File: src/rtl/vga_timing_ctrl_if.sv
// rtl/vga_timing_ctrl_if.sv - pixel FIFO handshake between upstream pixel source and the VGA timing controller
interface vga_timing_ctrl_if #(
  parameter int RGB_W = 16
);
  logic             pix_valid_i;
  logic [RGB_W-1:0] pix_data_i;
  logic             pix_ready_o;

  modport master (output pix_valid_i, output pix_data_i, input pix_ready_o);
  modport slave  (input pix_valid_i, input pix_data_i, output pix_ready_o);
endinterface

File: src/rtl/vga_timing_ctrl.sv
// rtl/vga_timing_ctrl.sv - VGA H/V phase sequencer with sync, data-enable and pixel handshake
// Optional sticky underrun detection under `define VGA_TIMING_UNDERRUN_EN.
module vga_timing_ctrl #(
  parameter int CNT_W = 12,
  parameter int RGB_W = 16
) (
  input  logic             pclk,
  input  logic             presetn,
  input  logic             en_i,
  input  logic [CNT_W-1:0] hvsize_i,
  input  logic [CNT_W-1:0] hfpsize_i,
  input  logic [CNT_W-1:0] hsnsize_i,
  input  logic [CNT_W-1:0] hbpsize_i,
  input  logic [CNT_W-1:0] vvsize_i,
  input  logic [CNT_W-1:0] vfpsize_i,
  input  logic [CNT_W-1:0] vsnsize_i,
  input  logic [CNT_W-1:0] vbpsize_i,
  vga_timing_ctrl_if.slave pix,
  output logic             hsync_o,
  output logic             vsync_o,
  output logic             de_o,
  output logic [RGB_W-1:0] rgb_o,
  output logic [CNT_W-1:0] x_o,
  output logic [CNT_W-1:0] y_o,
  output logic             frame_start_o,
  output logic             line_end_o,
  output logic             underrun_o
);

  typedef enum logic [2:0] {H_IDLE, H_VIS, H_FP, H_SYNC, H_BP} h_state_t;
  typedef enum logic [2:0] {V_IDLE, V_VIS, V_FP, V_SYNC, V_BP} v_state_t;

  h_state_t h_state, h_state_n;
  v_state_t v_state, v_state_n;
  logic [CNT_W-1:0] h_cnt, h_cnt_n, v_cnt, v_cnt_n;
  logic [CNT_W-1:0] hv_s, hfp_s, hsn_s, hbp_s, vfp_s, vsn_s, vbp_s;
  logic [CNT_W-1:0] x_q, y_q;
  logic line_end, frame_wrap, start, de;

  // Phase down-counters load size-1; a zero size behaves as one.
  function automatic logic [CNT_W-1:0] m1(input logic [CNT_W-1:0] s);
    return (s == '0) ? '0 : s - CNT_W'(1);
  endfunction

  assign start      = (h_state == H_IDLE) && en_i;
  assign line_end   = (h_state == H_BP) && (h_cnt == '0);
  assign frame_wrap = line_end && (v_state == V_BP) && (v_cnt == '0);
  assign de         = (h_state == H_VIS) && (v_state == V_VIS);

  always_comb begin
    h_state_n = h_state;
    h_cnt_n   = h_cnt;
    v_state_n = v_state;
    v_cnt_n   = v_cnt;
    if (!en_i) begin
      h_state_n = H_IDLE;
      h_cnt_n   = '0;
      v_state_n = V_IDLE;
      v_cnt_n   = '0;
    end else begin
      case (h_state)
        H_IDLE: begin h_state_n = H_VIS; h_cnt_n = m1(hvsize_i); end
        H_VIS:  if (h_cnt == '0) begin h_state_n = H_FP;   h_cnt_n = m1(hfp_s); end
                else h_cnt_n = h_cnt - CNT_W'(1);
        H_FP:   if (h_cnt == '0) begin h_state_n = H_SYNC; h_cnt_n = m1(hsn_s); end
                else h_cnt_n = h_cnt - CNT_W'(1);
        H_SYNC: if (h_cnt == '0) begin h_state_n = H_BP;   h_cnt_n = m1(hbp_s); end
                else h_cnt_n = h_cnt - CNT_W'(1);
        H_BP:   if (h_cnt == '0) begin
                  h_state_n = H_VIS;
                  h_cnt_n   = m1(frame_wrap ? hvsize_i : hv_s);
                end else h_cnt_n = h_cnt - CNT_W'(1);
        default: begin h_state_n = H_IDLE; h_cnt_n = '0; end
      endcase
      // vvsize is only consumed at frame start, straight from the input.
      case (v_state)
        V_IDLE: begin v_state_n = V_VIS; v_cnt_n = m1(vvsize_i); end
        V_VIS:  if (line_end) begin
                  if (v_cnt == '0) begin v_state_n = V_FP; v_cnt_n = m1(vfp_s); end
                  else v_cnt_n = v_cnt - CNT_W'(1);
                end
        V_FP:   if (line_end) begin
                  if (v_cnt == '0) begin v_state_n = V_SYNC; v_cnt_n = m1(vsn_s); end
                  else v_cnt_n = v_cnt - CNT_W'(1);
                end
        V_SYNC: if (line_end) begin
                  if (v_cnt == '0) begin v_state_n = V_BP; v_cnt_n = m1(vbp_s); end
                  else v_cnt_n = v_cnt - CNT_W'(1);
                end
        V_BP:   if (line_end) begin
                  if (v_cnt == '0) begin v_state_n = V_VIS; v_cnt_n = m1(vvsize_i); end
                  else v_cnt_n = v_cnt - CNT_W'(1);
                end
        default: begin v_state_n = V_IDLE; v_cnt_n = '0; end
      endcase
    end
  end

  always_ff @(posedge pclk) begin
    if (!presetn) begin
      h_state <= H_IDLE;
      v_state <= V_IDLE;
      h_cnt   <= '0;
      v_cnt   <= '0;
      hv_s    <= '0; hfp_s <= '0; hsn_s <= '0; hbp_s <= '0;
      vfp_s   <= '0; vsn_s <= '0; vbp_s <= '0;
      x_q     <= '0;
      y_q     <= '0;
    end else begin
      h_state <= h_state_n;
      v_state <= v_state_n;
      h_cnt   <= h_cnt_n;
      v_cnt   <= v_cnt_n;
      if (en_i && (start || frame_wrap)) begin
        hv_s  <= hvsize_i; hfp_s <= hfpsize_i; hsn_s <= hsnsize_i; hbp_s <= hbpsize_i;
        vfp_s <= vfpsize_i; vsn_s <= vsnsize_i; vbp_s <= vbpsize_i;
      end
      if (!en_i || start || line_end)
        x_q <= '0;
      else if (de && (h_cnt != '0))
        x_q <= x_q + CNT_W'(1);
      if (!en_i || start || frame_wrap)
        y_q <= '0;
      else if (line_end && (v_state == V_VIS) && (v_cnt != '0))
        y_q <= y_q + CNT_W'(1);
    end
  end

  assign hsync_o       = (h_state != H_SYNC);
  assign vsync_o       = (v_state != V_SYNC);
  assign de_o          = de;
  assign pix.pix_ready_o = de;
  assign x_o           = x_q;
  assign y_o           = y_q;
  assign frame_start_o = de && (x_q == '0) && (y_q == '0);
  assign line_end_o    = line_end;

`ifdef VGA_TIMING_UNDERRUN_EN
  logic en_q, underrun_q;

  // Cleared by reset or by a fresh enable; a starved visible cycle sets it.
  always_ff @(posedge pclk) begin
    if (!presetn) begin
      en_q       <= 1'b0;
      underrun_q <= 1'b0;
    end else begin
      en_q <= en_i;
      if (en_i && !en_q)
        underrun_q <= 1'b0;
      else if (de && !pix.pix_valid_i)
        underrun_q <= 1'b1;
    end
  end

  assign underrun_o = underrun_q;
  assign rgb_o      = (de && pix.pix_valid_i) ? pix.pix_data_i : '0;
`else
  assign underrun_o = 1'b0;
  assign rgb_o      = de ? pix.pix_data_i : '0;
`endif

endmodule

File: src/flat_wrapper.sv
// flat-port wrapper written by rule: the top's interface ports become plain ports
module vga_timing_ctrl_flat 
#(
  parameter int CNT_W = 12,
  parameter int RGB_W = 16
)
  (pclk, presetn, en_i, hvsize_i, hfpsize_i, hsnsize_i, hbpsize_i, vvsize_i, vfpsize_i, vsnsize_i, vbpsize_i, hsync_o, vsync_o, de_o, rgb_o, x_o, y_o, frame_start_o, line_end_o, underrun_o, pix_pix_valid_i, pix_pix_data_i, pix_pix_ready_o);
  vga_timing_ctrl_if #(.RGB_W(RGB_W)) pix_i ();
  input  logic pclk;
  input  logic presetn;
  input  logic en_i;
  input  logic [CNT_W-1:0] hvsize_i;
  input  logic [CNT_W-1:0] hfpsize_i;
  input  logic [CNT_W-1:0] hsnsize_i;
  input  logic [CNT_W-1:0] hbpsize_i;
  input  logic [CNT_W-1:0] vvsize_i;
  input  logic [CNT_W-1:0] vfpsize_i;
  input  logic [CNT_W-1:0] vsnsize_i;
  input  logic [CNT_W-1:0] vbpsize_i;
  output logic hsync_o;
  output logic vsync_o;
  output logic de_o;
  output logic [RGB_W-1:0] rgb_o;
  output logic [CNT_W-1:0] x_o;
  output logic [CNT_W-1:0] y_o;
  output logic frame_start_o;
  output logic line_end_o;
  output logic underrun_o;
  input wire logic [$bits(pix_i.pix_valid_i)-1:0] pix_pix_valid_i;
  input wire logic [$bits(pix_i.pix_data_i)-1:0] pix_pix_data_i;
  output wire logic [$bits(pix_i.pix_ready_o)-1:0] pix_pix_ready_o;
  assign pix_i.pix_valid_i = pix_pix_valid_i;
  assign pix_i.pix_data_i = pix_pix_data_i;
  assign pix_pix_ready_o = pix_i.pix_ready_o;
  vga_timing_ctrl #(.CNT_W(CNT_W), .RGB_W(RGB_W)) u_core (.pclk(pclk), .presetn(presetn), .en_i(en_i), .hvsize_i(hvsize_i), .hfpsize_i(hfpsize_i), .hsnsize_i(hsnsize_i), .hbpsize_i(hbpsize_i), .vvsize_i(vvsize_i), .vfpsize_i(vfpsize_i), .vsnsize_i(vsnsize_i), .vbpsize_i(vbpsize_i), .pix(pix_i), .hsync_o(hsync_o), .vsync_o(vsync_o), .de_o(de_o), .rgb_o(rgb_o), .x_o(x_o), .y_o(y_o), .frame_start_o(frame_start_o), .line_end_o(line_end_o), .underrun_o(underrun_o));
endmodule
File: config.mk
export PLATFORM = ihp-sg13g2
export DESIGN_NAME = vga_timing_ctrl_flat
export DESIGN_NICKNAME = d
export VERILOG_FILES = /design/src/rtl/vga_timing_ctrl_if.sv /design/src/rtl/vga_timing_ctrl.sv /design/src/flat_wrapper.sv
export SDC_FILE = /design/constraint.sdc
export NUM_CORES = 1
export LEC_CHECK = 0
export ABC_AREA = 0
export BUFFER_PORTS_ARGS = -buffer_cell sg13g2_buf_1
export CAP_MARGIN = 20
export CORE_ASPECT_RATIO = 0.5
export CORE_MARGIN = 24
export CORE_UTILIZATION = 25
export DETAILED_ROUTE_END_ITERATION = 6
export SLEW_MARGIN = 40
export SYNTH_ARGS = -nofsm -noshare
export SYNTH_HDL_FRONTEND = slang
export SYNTH_SLANG_ARGS = --single-unit
export TNS_END_PERCENT = 50
File: constraint.sdc
create_clock -name pclk -period 5.13 [get_ports pclk]
set_clock_uncertainty 0.1 [all_clocks]
set_input_delay 0.2565 -clock pclk [delete_from_list [all_inputs] [get_ports pclk]]
set_output_delay 0.2565 -clock pclk [all_outputs]
set_load 0.01 [all_outputs]
== Word-level counts from Yosys, hierarchy flattened ==
Index checks and enable logic that the tools add are counted.
Cells by class
  equal/unequal tests: 22
  bitwise gates (word level): 1
  multiplexer cells: 39
  add/sub/neg operators: 13
  reduce and logical (&&, ||, !) cells: 39
Operators by type and width (number)
  2-to-1 mux 12 bit: 22
  logical NOT 12 bit: 13
  subtractor 12 x 1 -> 12 bit (second input constant): 11
  one-hot mux 12 bit (5 select lines): 2
  2-to-1 mux 3 bit: 12
  one-hot mux 3 bit (5 select lines): 2
  adder 12 x 1 -> 12 bit (second input constant): 2
  nonzero test 12 bit: 2
  != test 2 x 1 -> 1 bit (second input constant): 9
  2-to-1 mux 16 bit: 1
  == test 3 x 2 -> 1 bit (second input constant): 4
  logical AND 1 bit: 11
  AND reduction 4 bit: 2
  AND reduction 8 bit: 1
  == test 3 x 1 -> 1 bit (second input constant): 2
  == test 3 bit (second input constant): 2
  logical NOT 3 bit: 2
  != test 2 bit (second input constant): 3
  != test 3 x 2 -> 1 bit (second input constant): 2
  logical OR 1 bit: 4
  OR reduction 2 bit: 2
  AND reduction 2 bit: 1
  logical NOT 1 bit: 1
  NOT 1 bit: 1
Word-level totals
  flip-flop bits (word level): 138
  input bits: 116
  output and inout port bits: 47
  logic and storage cells: 127

== Longest topological paths before layout ==
Gate-level depths: netlist (run 1).
  depth after elaboration: 9
  mapped depth: 12
  depth with buffers taken out: 8

== Least setup slack after synthesis (run 1) ==
OpenSTA, ideal clock, no wires.
  path kind: register to register
  start: register u_core.h_cnt[0]
  end: register u_core.h_cnt[10]
  library setup time: 138 ps
  arrival: 1366 ps
  path slack: 3526 ps
  period minus slack after synthesis: 1604 ps
  cell stages (with the launch flop): 10
  path through: dfrbpq_1 > buf_8 > nor4_2 > nand2_2 > nor4_2 > buf_2 > mux2_1 > nor2_1 > a221oi_1 > a221oi_1
Between the ends
  cells in the longest elaborated chain, start to end: 9
RTL lines
  start, declared: line vga_timing_ctrl.sv:35  | logic [CNT_W-1:0] h_cnt, h_cnt_n, v_cnt, v_cnt_n;
  start signal, assigned: line vga_timing_ctrl.sv:112  | h_cnt <= h_cnt_n;
  logical NOT 12 bit
  logical AND 1 bit: line vga_timing_ctrl.sv:46  | assign line_end = (h_state == H_BP) && (h_cnt == '0);
  logical AND 1 bit (2 in a row): line vga_timing_ctrl.sv:47  | assign frame_wrap = line_end && (v_state == V_BP) && (v_cnt == '0);
  2-to-1 mux 12 bit: line vga_timing_ctrl.sv:71  | h_cnt_n = m1(frame_wrap ? hvsize_i : hv_s);
  subtractor 12 x 1 -> 12 bit or logical NOT 12 bit (tied branches): line vga_timing_ctrl.sv:42  | return (s == '0) ? '0 : s - CNT_W'(1);
  2-to-1 mux 12 bit: line vga_timing_ctrl.sv:42
  2-to-1 mux 12 bit: line vga_timing_ctrl.sv:69  | H_BP: if (h_cnt == '0) begin
  one-hot mux 12 bit (5 select lines) (*): line vga_timing_ctrl.sv:61  | case (h_state)
Mark *: on every way between the ends. The rest lies on a longest branch, timed or not.
A chain may end at the register's enable or synchronous reset.

== Final worst setup path (run 1) ==
  start: register u_core.h_cnt[0]
  end: register u_core.vfp_s[1]
Between the ends
  cells in the longest elaborated chain, start to end: 6
RTL lines
  logical NOT 12 bit: line vga_timing_ctrl.sv:46
  logical AND 1 bit: line vga_timing_ctrl.sv:46
  logical AND 1 bit (2 in a row): line vga_timing_ctrl.sv:47
  logical OR 1 bit: line vga_timing_ctrl.sv:114  | if (en_i && (start || frame_wrap)) begin
  logical AND 1 bit: line vga_timing_ctrl.sv:114
  end signal, assigned: line vga_timing_ctrl.sv:116  | vfp_s <= vfpsize_i; vsn_s <= vsnsize_i; vbp_s <= vbpsize_i;
  end, declared: line vga_timing_ctrl.sv:36  | logic [CNT_W-1:0] hv_s, hfp_s, hsn_s, hbp_s, vfp_s, vsn_s, vbp_s;
No other way between the ends.

==> metrics.txt, run 1 <==
Yosys top cell area share=0.398; Area contributors post-synth=dfrbpq_1 40%, mux2_1 9.6%, and2_1 6.4%; Hold Crit Depth=3; CTS root buf=buf_16; I/O pins=163; slew margin rel.=0.828; critical path class=reg -> reg; Ys Warns=1; Finish-stage setup viols=0; DRC=0; Worst Hold Class=in -> reg; DRT iter0 DRCs=566; Clock Sinks=approximately 140; Max clock buf depth=3; dominant synthesized flop cell=dfrbpq_1; register bit total from synthesis=roughly 140; worst path required time=~5200 ps; GR Util All Layers=0.0516; startpoint type of the worst setup path=flop; crit path max fanout=8; Routed WL per cell=27.4 um; Final GP Congestion=about 0.45; max_cap viols=0; Die Span Y=232 um; reg2reg end=u_core.vfp_s[1]; post-synth top area cell=dfrbpq_1; H-Tree Level Count=5; largest net degree at the start of global routing=17; syn avg cell area=around 16 um2; worst slew pin tran=around 430 ps; Min-Delay Endpoint=u_core.vbp_s[1]; Initial Utilization=0.254; Worst Setup End Kind=flop; first drt pass iteration count=4; first-pass GRT wire length=between 50000 and 60000 um; post-DP HPWL=~31000 um; via/cell ratio=just under 6; Clock transition at path regs=20 ps; WP data arrival=approximately 2900 ps; # Taps=0; total power=~3.9 mW; HP Start=vbpsize_i[1]; final non-filler cell area=about 21000 um2; CTS tree=done; final wirelength=a little under 40000 um; fraction of layout cells with a size suffix above 1=0.0455; R2R Setup Slk=~2300 ps; setup tns final=0 ps; final hold violation count=0; Routed Antenna Nets=0; failing checks=fanout limit; Lkg Pwr=~3000 nW; Max Slew Vio Count=0; Fin Hold WS=~130 ps; area delta synth->final=23.2%; chip width=about 420 um; Resized cells post-CTS=0; number of max-fanout violations in the final report=1; Clock Latency Late Sink=between 200 and 300 ps; initial antenna violation count=0; most common library cells after synthesis=138 x dfrbpq_1, 119 x and2_1, 96 x o21ai_1; Tmin final=~2800 ps; fillcell total=4386; Worst IR Drop VDD=between 1.5 and 2 mV; RSZ-0062 raised after global routing=false; gr ovfl total=0; R2R Path Start=u_core.h_cnt[0]; DP Area=roughly 19000 um2; vias in the first global route=between 8000 and 9000; total CTS buffers=49; Port Buffer Count=between 150 and 200; fin crit share=0.544; synthesized instance count=approximately 1100; num rows=between 40 and 50; post-synthesis sequential area ratio=0.398; Synth Cell Area=roughly 17000 um2; vias=between 8000 and 9000; outcome=complete, but fails checks; most common cell in the synthesized netlist=dfrbpq_1; Die Area=96800 um2; diode count=0; postcts setup bufs=0; count of different cell masters after synthesis=37; Power Dens Cells=185 nW/um2; reg2reg path depth=11; CORE AREA=approximately 67000 um2; CTS Hold Bufs=0; Fmax=0.358 GHz; nets@finish=between 1500 and 2000
==> layout make-up <==
class,instances,area [um2],area share
Clock buffer,49,2220,0.106
Sequential cell,138,6760,0.323
Tie cell,139,1010,0.0482
Clock inverter,10,54.4,0.00260
Multi-Input combinational cell,832,9170,0.439
Inverter,26,142,0.00677
Timing Repair Buffer,214,1550,0.0743
==> critical path, cell delays in order, from the launching register on <==
cell and delay (ps):
dfrbpq_1 240, nor4_2 330, nand2_2 170, nor4_2 280
o21ai_1 300, buf_1 180, buf_1 190, buf_1 200
buf_1 200, buf_1 210, mux2_1 170, and2_1 100
==> per-stage QoR <==
step                 util  worst slack, ps  instances
floorplan               -             3530       1223
global placement    0.279             2390       1349
detailed placement  0.279             2350       1349
CTS                 0.313             2340       1408
global route        0.313             2120       1408
finish              0.313             2340       1408
==> placed cells by master (no fill, tap or decap), drive strengths merged <==
| master | n |
|---|---|
| buf | 263 |
| dfrbpq | 138 |
| tiehi | 138 |
| and2 | 119 |
| o21ai | 96 |
| mux2 | 90 |
| nor2 | 86 |
| nand2 | 52 |
| xnor2 | 47 |
| xor2 | 46 |
| nor3 | 37 |
| inv | 36 |
| nor4 | 36 |
| a21oi | 34 |
| nor2b | 31 |
| nand3 | 30 |
| a22oi | 27 |
| a221oi | 24 |
| nand2b | 23 |
| or4 | 16 |
| nand4 | 10 |
| a21o | 9 |
| nand3b | 6 |
| and3 | 4 |
| and4 | 4 |
| or3 | 3 |
| or2 | 2 |
| tielo | 1 |
==> metal layers <==
metal   GRT usage  vias up  wire (um)
Metal5          0        -          0
Metal4          0        0       1030
Metal3     0.0715      186      14300
Metal2      0.142     3710      23300
Metal1          -     4385          -
==> where the power goes <==
part           total, mW  internal [mW]  switching (mW)
clock network       1.89           1.39           0.497
logic              0.414          0.192           0.222
registers           1.57           1.53          0.0412
==> how the worst max path moves through the flow <==
| stage | cells after the start | endpoint | from | slack (ps) |
|---|---|---|---|---|
| 6_report | 11 | u_core.vfp_s[1] | u_core.h_cnt[0] | 2340 |
| 5_1_grt | 11 | u_core.vfp_s[1] | u_core.h_cnt[0] | 2120 |
| 4_1_cts | 11 | u_core.vfp_s[1] | u_core.h_cnt[9] | 2340 |
| 3_5_place_dp | 11 | u_core.vfp_s[1] | u_core.h_cnt[9] | 2350 |
| 3_3_place_gp | 11 | u_core.vfp_s[0] | u_core.h_cnt[9] | 2390 |
| 2_1_floorplan | 9 | u_core.h_cnt[10] | u_core.h_cnt[0] | 3530 |
==> cells by family (layout without fill, tap and decap cells) <==
group	count (synthesis)	in the layout	synth area share
XOR/XNOR	93	93	0.0795
AO/OA/AOI/OAI	190	190	0.115
other	2	139	0.000855
flip-flops	138	138	0.398
AND/OR/NAND/NOR	459	459	0.250
buffers and inverters	114	299	0.0607
multiplexers	90	90	0.0962
==> registers in the layout (all words and copies together) (netlist names) <==
register        cells
u_core.x_o         12
u_core.h_state      3
u_core.hbp_s       12
u_core.hsn_s       12
u_core.v_state      3
u_core.vbp_s       12
u_core.hv_s        12
u_core.h_cnt       12
u_core.vsn_s       12
u_core.y_o         12
u_core.hfp_s       12
u_core.vfp_s       12
u_core.v_cnt       12
(Power assumes the default switching activity.)
==> run 2: changes to the inputs <==
==> constraint.sdc (replaced) <==
create_clock -name pclk -period 2.3 [get_ports pclk]
set_clock_uncertainty 0.1 [all_clocks]
set_input_delay 0.115 -clock pclk [delete_from_list [all_inputs] [get_ports pclk]]
set_output_delay 0.115 -clock pclk [all_outputs]
set_load 0.01 [all_outputs]
==> run 2 against run 1 <==
Against the previous run:
- count of clock-buffer cells in the layout unchanged
- the flow still finishes with violations (fanout limit)
- sequential power up 120%
- utilization up 1.7 points
- global-route usage up 0.26 points
==> metrics.txt, run 2 (synthesis gave the netlist of run 1 again) <==
worst-path cell chain=nor4_1, nand2_1, nor4_2, buf_1, buf_1, buf_1, and2_1, nor4_1, o21ai_1, a21oi_1; via/cell ratio=5.78 (-1.8%); DRC=0 (unchanged); Comb pwr share=0.116 (+0.009); nets@finish=1592 (+5.0%); Clock Latency Late Sink=290 ps (about the same); Routed WL per cell=27.6 um (+0.65%); Port Buffer Count=160 (unchanged); Clock transition at path regs=20 ps (about the same); Die Span Y=232 um (unchanged); CTS tree=done; final hold violation count=0 (unchanged); first drt pass iteration count=4 (unchanged); post-DP HPWL=31400 um (+2.7%); Metal2 Routed Length=24500 um (+5.3%); WP data arrival=2120 ps (-740 ps); worst path required time=2360 ps (-2830 ps); largest net degree at the start of global routing=17 (unchanged); total CTS buffers=49 (unchanged); Worst Hold Class=in -> reg; Metal4 routed WL=1350 um (+31%); worst path bufs/invs=3 (-2); Resized cells post-CTS=0 (unchanged); Clock Sinks=138 (unchanged); num rows=48 (unchanged); total power=8.74 mW (+130%); Die Area=96800 um2 (unchanged); Max clock buf depth=3 (unchanged); Power Dens Cells=396 nW/um2 (+110%); DRT iter0 DRCs=470 (-17%); Worst Setup End Kind=flop; Fmax=0.484 GHz (+35%); Finish-stage setup viols=0 (unchanged); H-Tree Level Count=5 (unchanged); number of max-fanout violations in the final report=1 (unchanged); Max stage delay on crit path=320 ps (about the same); top sig layer=Metal5; outcome=complete, but fails checks; area delta synth->final=29.9%; Tmin final=2070 ps (-726 ps); chip width=417 um (unchanged); # Taps=0 (unchanged); CTS Hold Bufs=64 (+64); GR Util All Layers=0.0542 (+0.00257); I/O pins=163 (unchanged); vias=8575 (+3.6%); cell mode on critical path=buf_1; Clk pwr share=0.483 (-0.005); failing checks=fanout limit; crit path max fanout=8 (unchanged); delay-heaviest family, CP=simple AND/OR/NAND/NOR gates; max_cap viols=0 (unchanged); startpoint type of the worst setup path=flop; CORE AREA=66800 um2 (unchanged); Max Slew Vio Count=0 (unchanged); most frequent cells in the layout=223 x buf_1, 138 x dfrbpq_1, 138 x tiehi; NetSw=1.74 mW (+130%); Int Power=6.99 mW (+130%); fillcell total=4335 (-1.2%); slew margin rel.=0.852 (+0.0242); Initial Utilization=0.254 (unchanged); footprint of the multi-input gates=9170 um2 (unchanged); RSZ-0062 raised after global routing=false; Metal3 WL=15100 um (+5.5%); fraction of layout cells with a size suffix above 1=0.0445 (-0.000980); fin crit share=0.898 (+0.354); initial antenna violation count=0 (unchanged); CTS root buf=buf_16; diode count=0 (unchanged); setup tns final=0 ps (unchanged); Routed Antenna Nets=0 (unchanged); vias in the first global route=8670 (+3.7%); gr ovfl total=0 (unchanged); commonest non-fill, non-tap cell in the layout=buf_1; Sequential Power Share=0.401 (-0.004); CP max-delay cell=nor4_1; Lkg Pwr=2930 nW (-1.8%); Final GP Congestion=0.451 (+1.2%); Sw Ratio=0.199 (+0.00258); first-pass GRT wire length=61600 um (+5.1%); worst slew pin tran=372 ps (-60.6 ps); Worst IR Drop VDD=11.4 mV (+480%); critical path class=reg -> reg; postcts setup bufs=0 (unchanged); sequential cell area=6760 um2 (unchanged); final wirelength=40900 um (+6.1%)
run 2: cell types whose count changed in the layout (fill, tap and decap cells not counted):
cell           before  now
buf_1             214  223
buf_2               0    2
dlygate4sd3_1       0   65
run 2: layout make-up:
class | count | area share
multi-input combinational | 832 | 0.416
clock buffer | 49 | 0.101
clock inverter | 10 | 0.00247
inverter | 26 | 0.00642
tie | 139 | 0.0457
sequential | 138 | 0.306
timing repair buffer | 290 | 0.122
run 2: worst min-delay path, stage by stage:
cell and delay, ps:
buf_1 70, mux2_1 120, and2_1 70
run 2: worst paths after layout:
path	startpoint	to	slack (ps)	depth (start not counted)
min reg2reg	u_core.y_o[4]	u_core.y_o[4]	240	2
min	hbpsize_i[10]	u_core.hbp_s[10]	20	3
max reg2reg	u_core.v_cnt[4]	u_core.h_cnt[5]	230	10
max	u_core.v_cnt[4]	u_core.h_cnt[5]	230	10
run 2: per-layer routing:
layer	track usage	vias to the layer above
Metal5	0	-
Metal4	0.00182	2
Metal3	0.0748	182
Metal2	0.148	3855
Metal1	-	4536
run 2: through the flow:
stage	worst slack, ps	hold WS (ps)	cells	instance area, um2	utilization
after floorplan	696	176	1223	18000	-
after CTS	175	1.28	1483	22000	0.330
after global placement	336	237	1360	18700	0.280
after global routing	38.8	2.96	1484	22100	0.330
final	234	17.7	1484	22100	0.330
after detailed placement	291	238	1360	18700	0.280
run 2: power groups by stage:
stage	Combinational, mW	Clock (mW)	Sequential, mW
global placement	0.911	0	3.52
global route	1.11	4.37	3.52
floorplan	0.761	0	3.48
CTS	0.999	4.24	3.50
finish	1.02	4.22	3.50
detailed placement	0.917	0	3.52
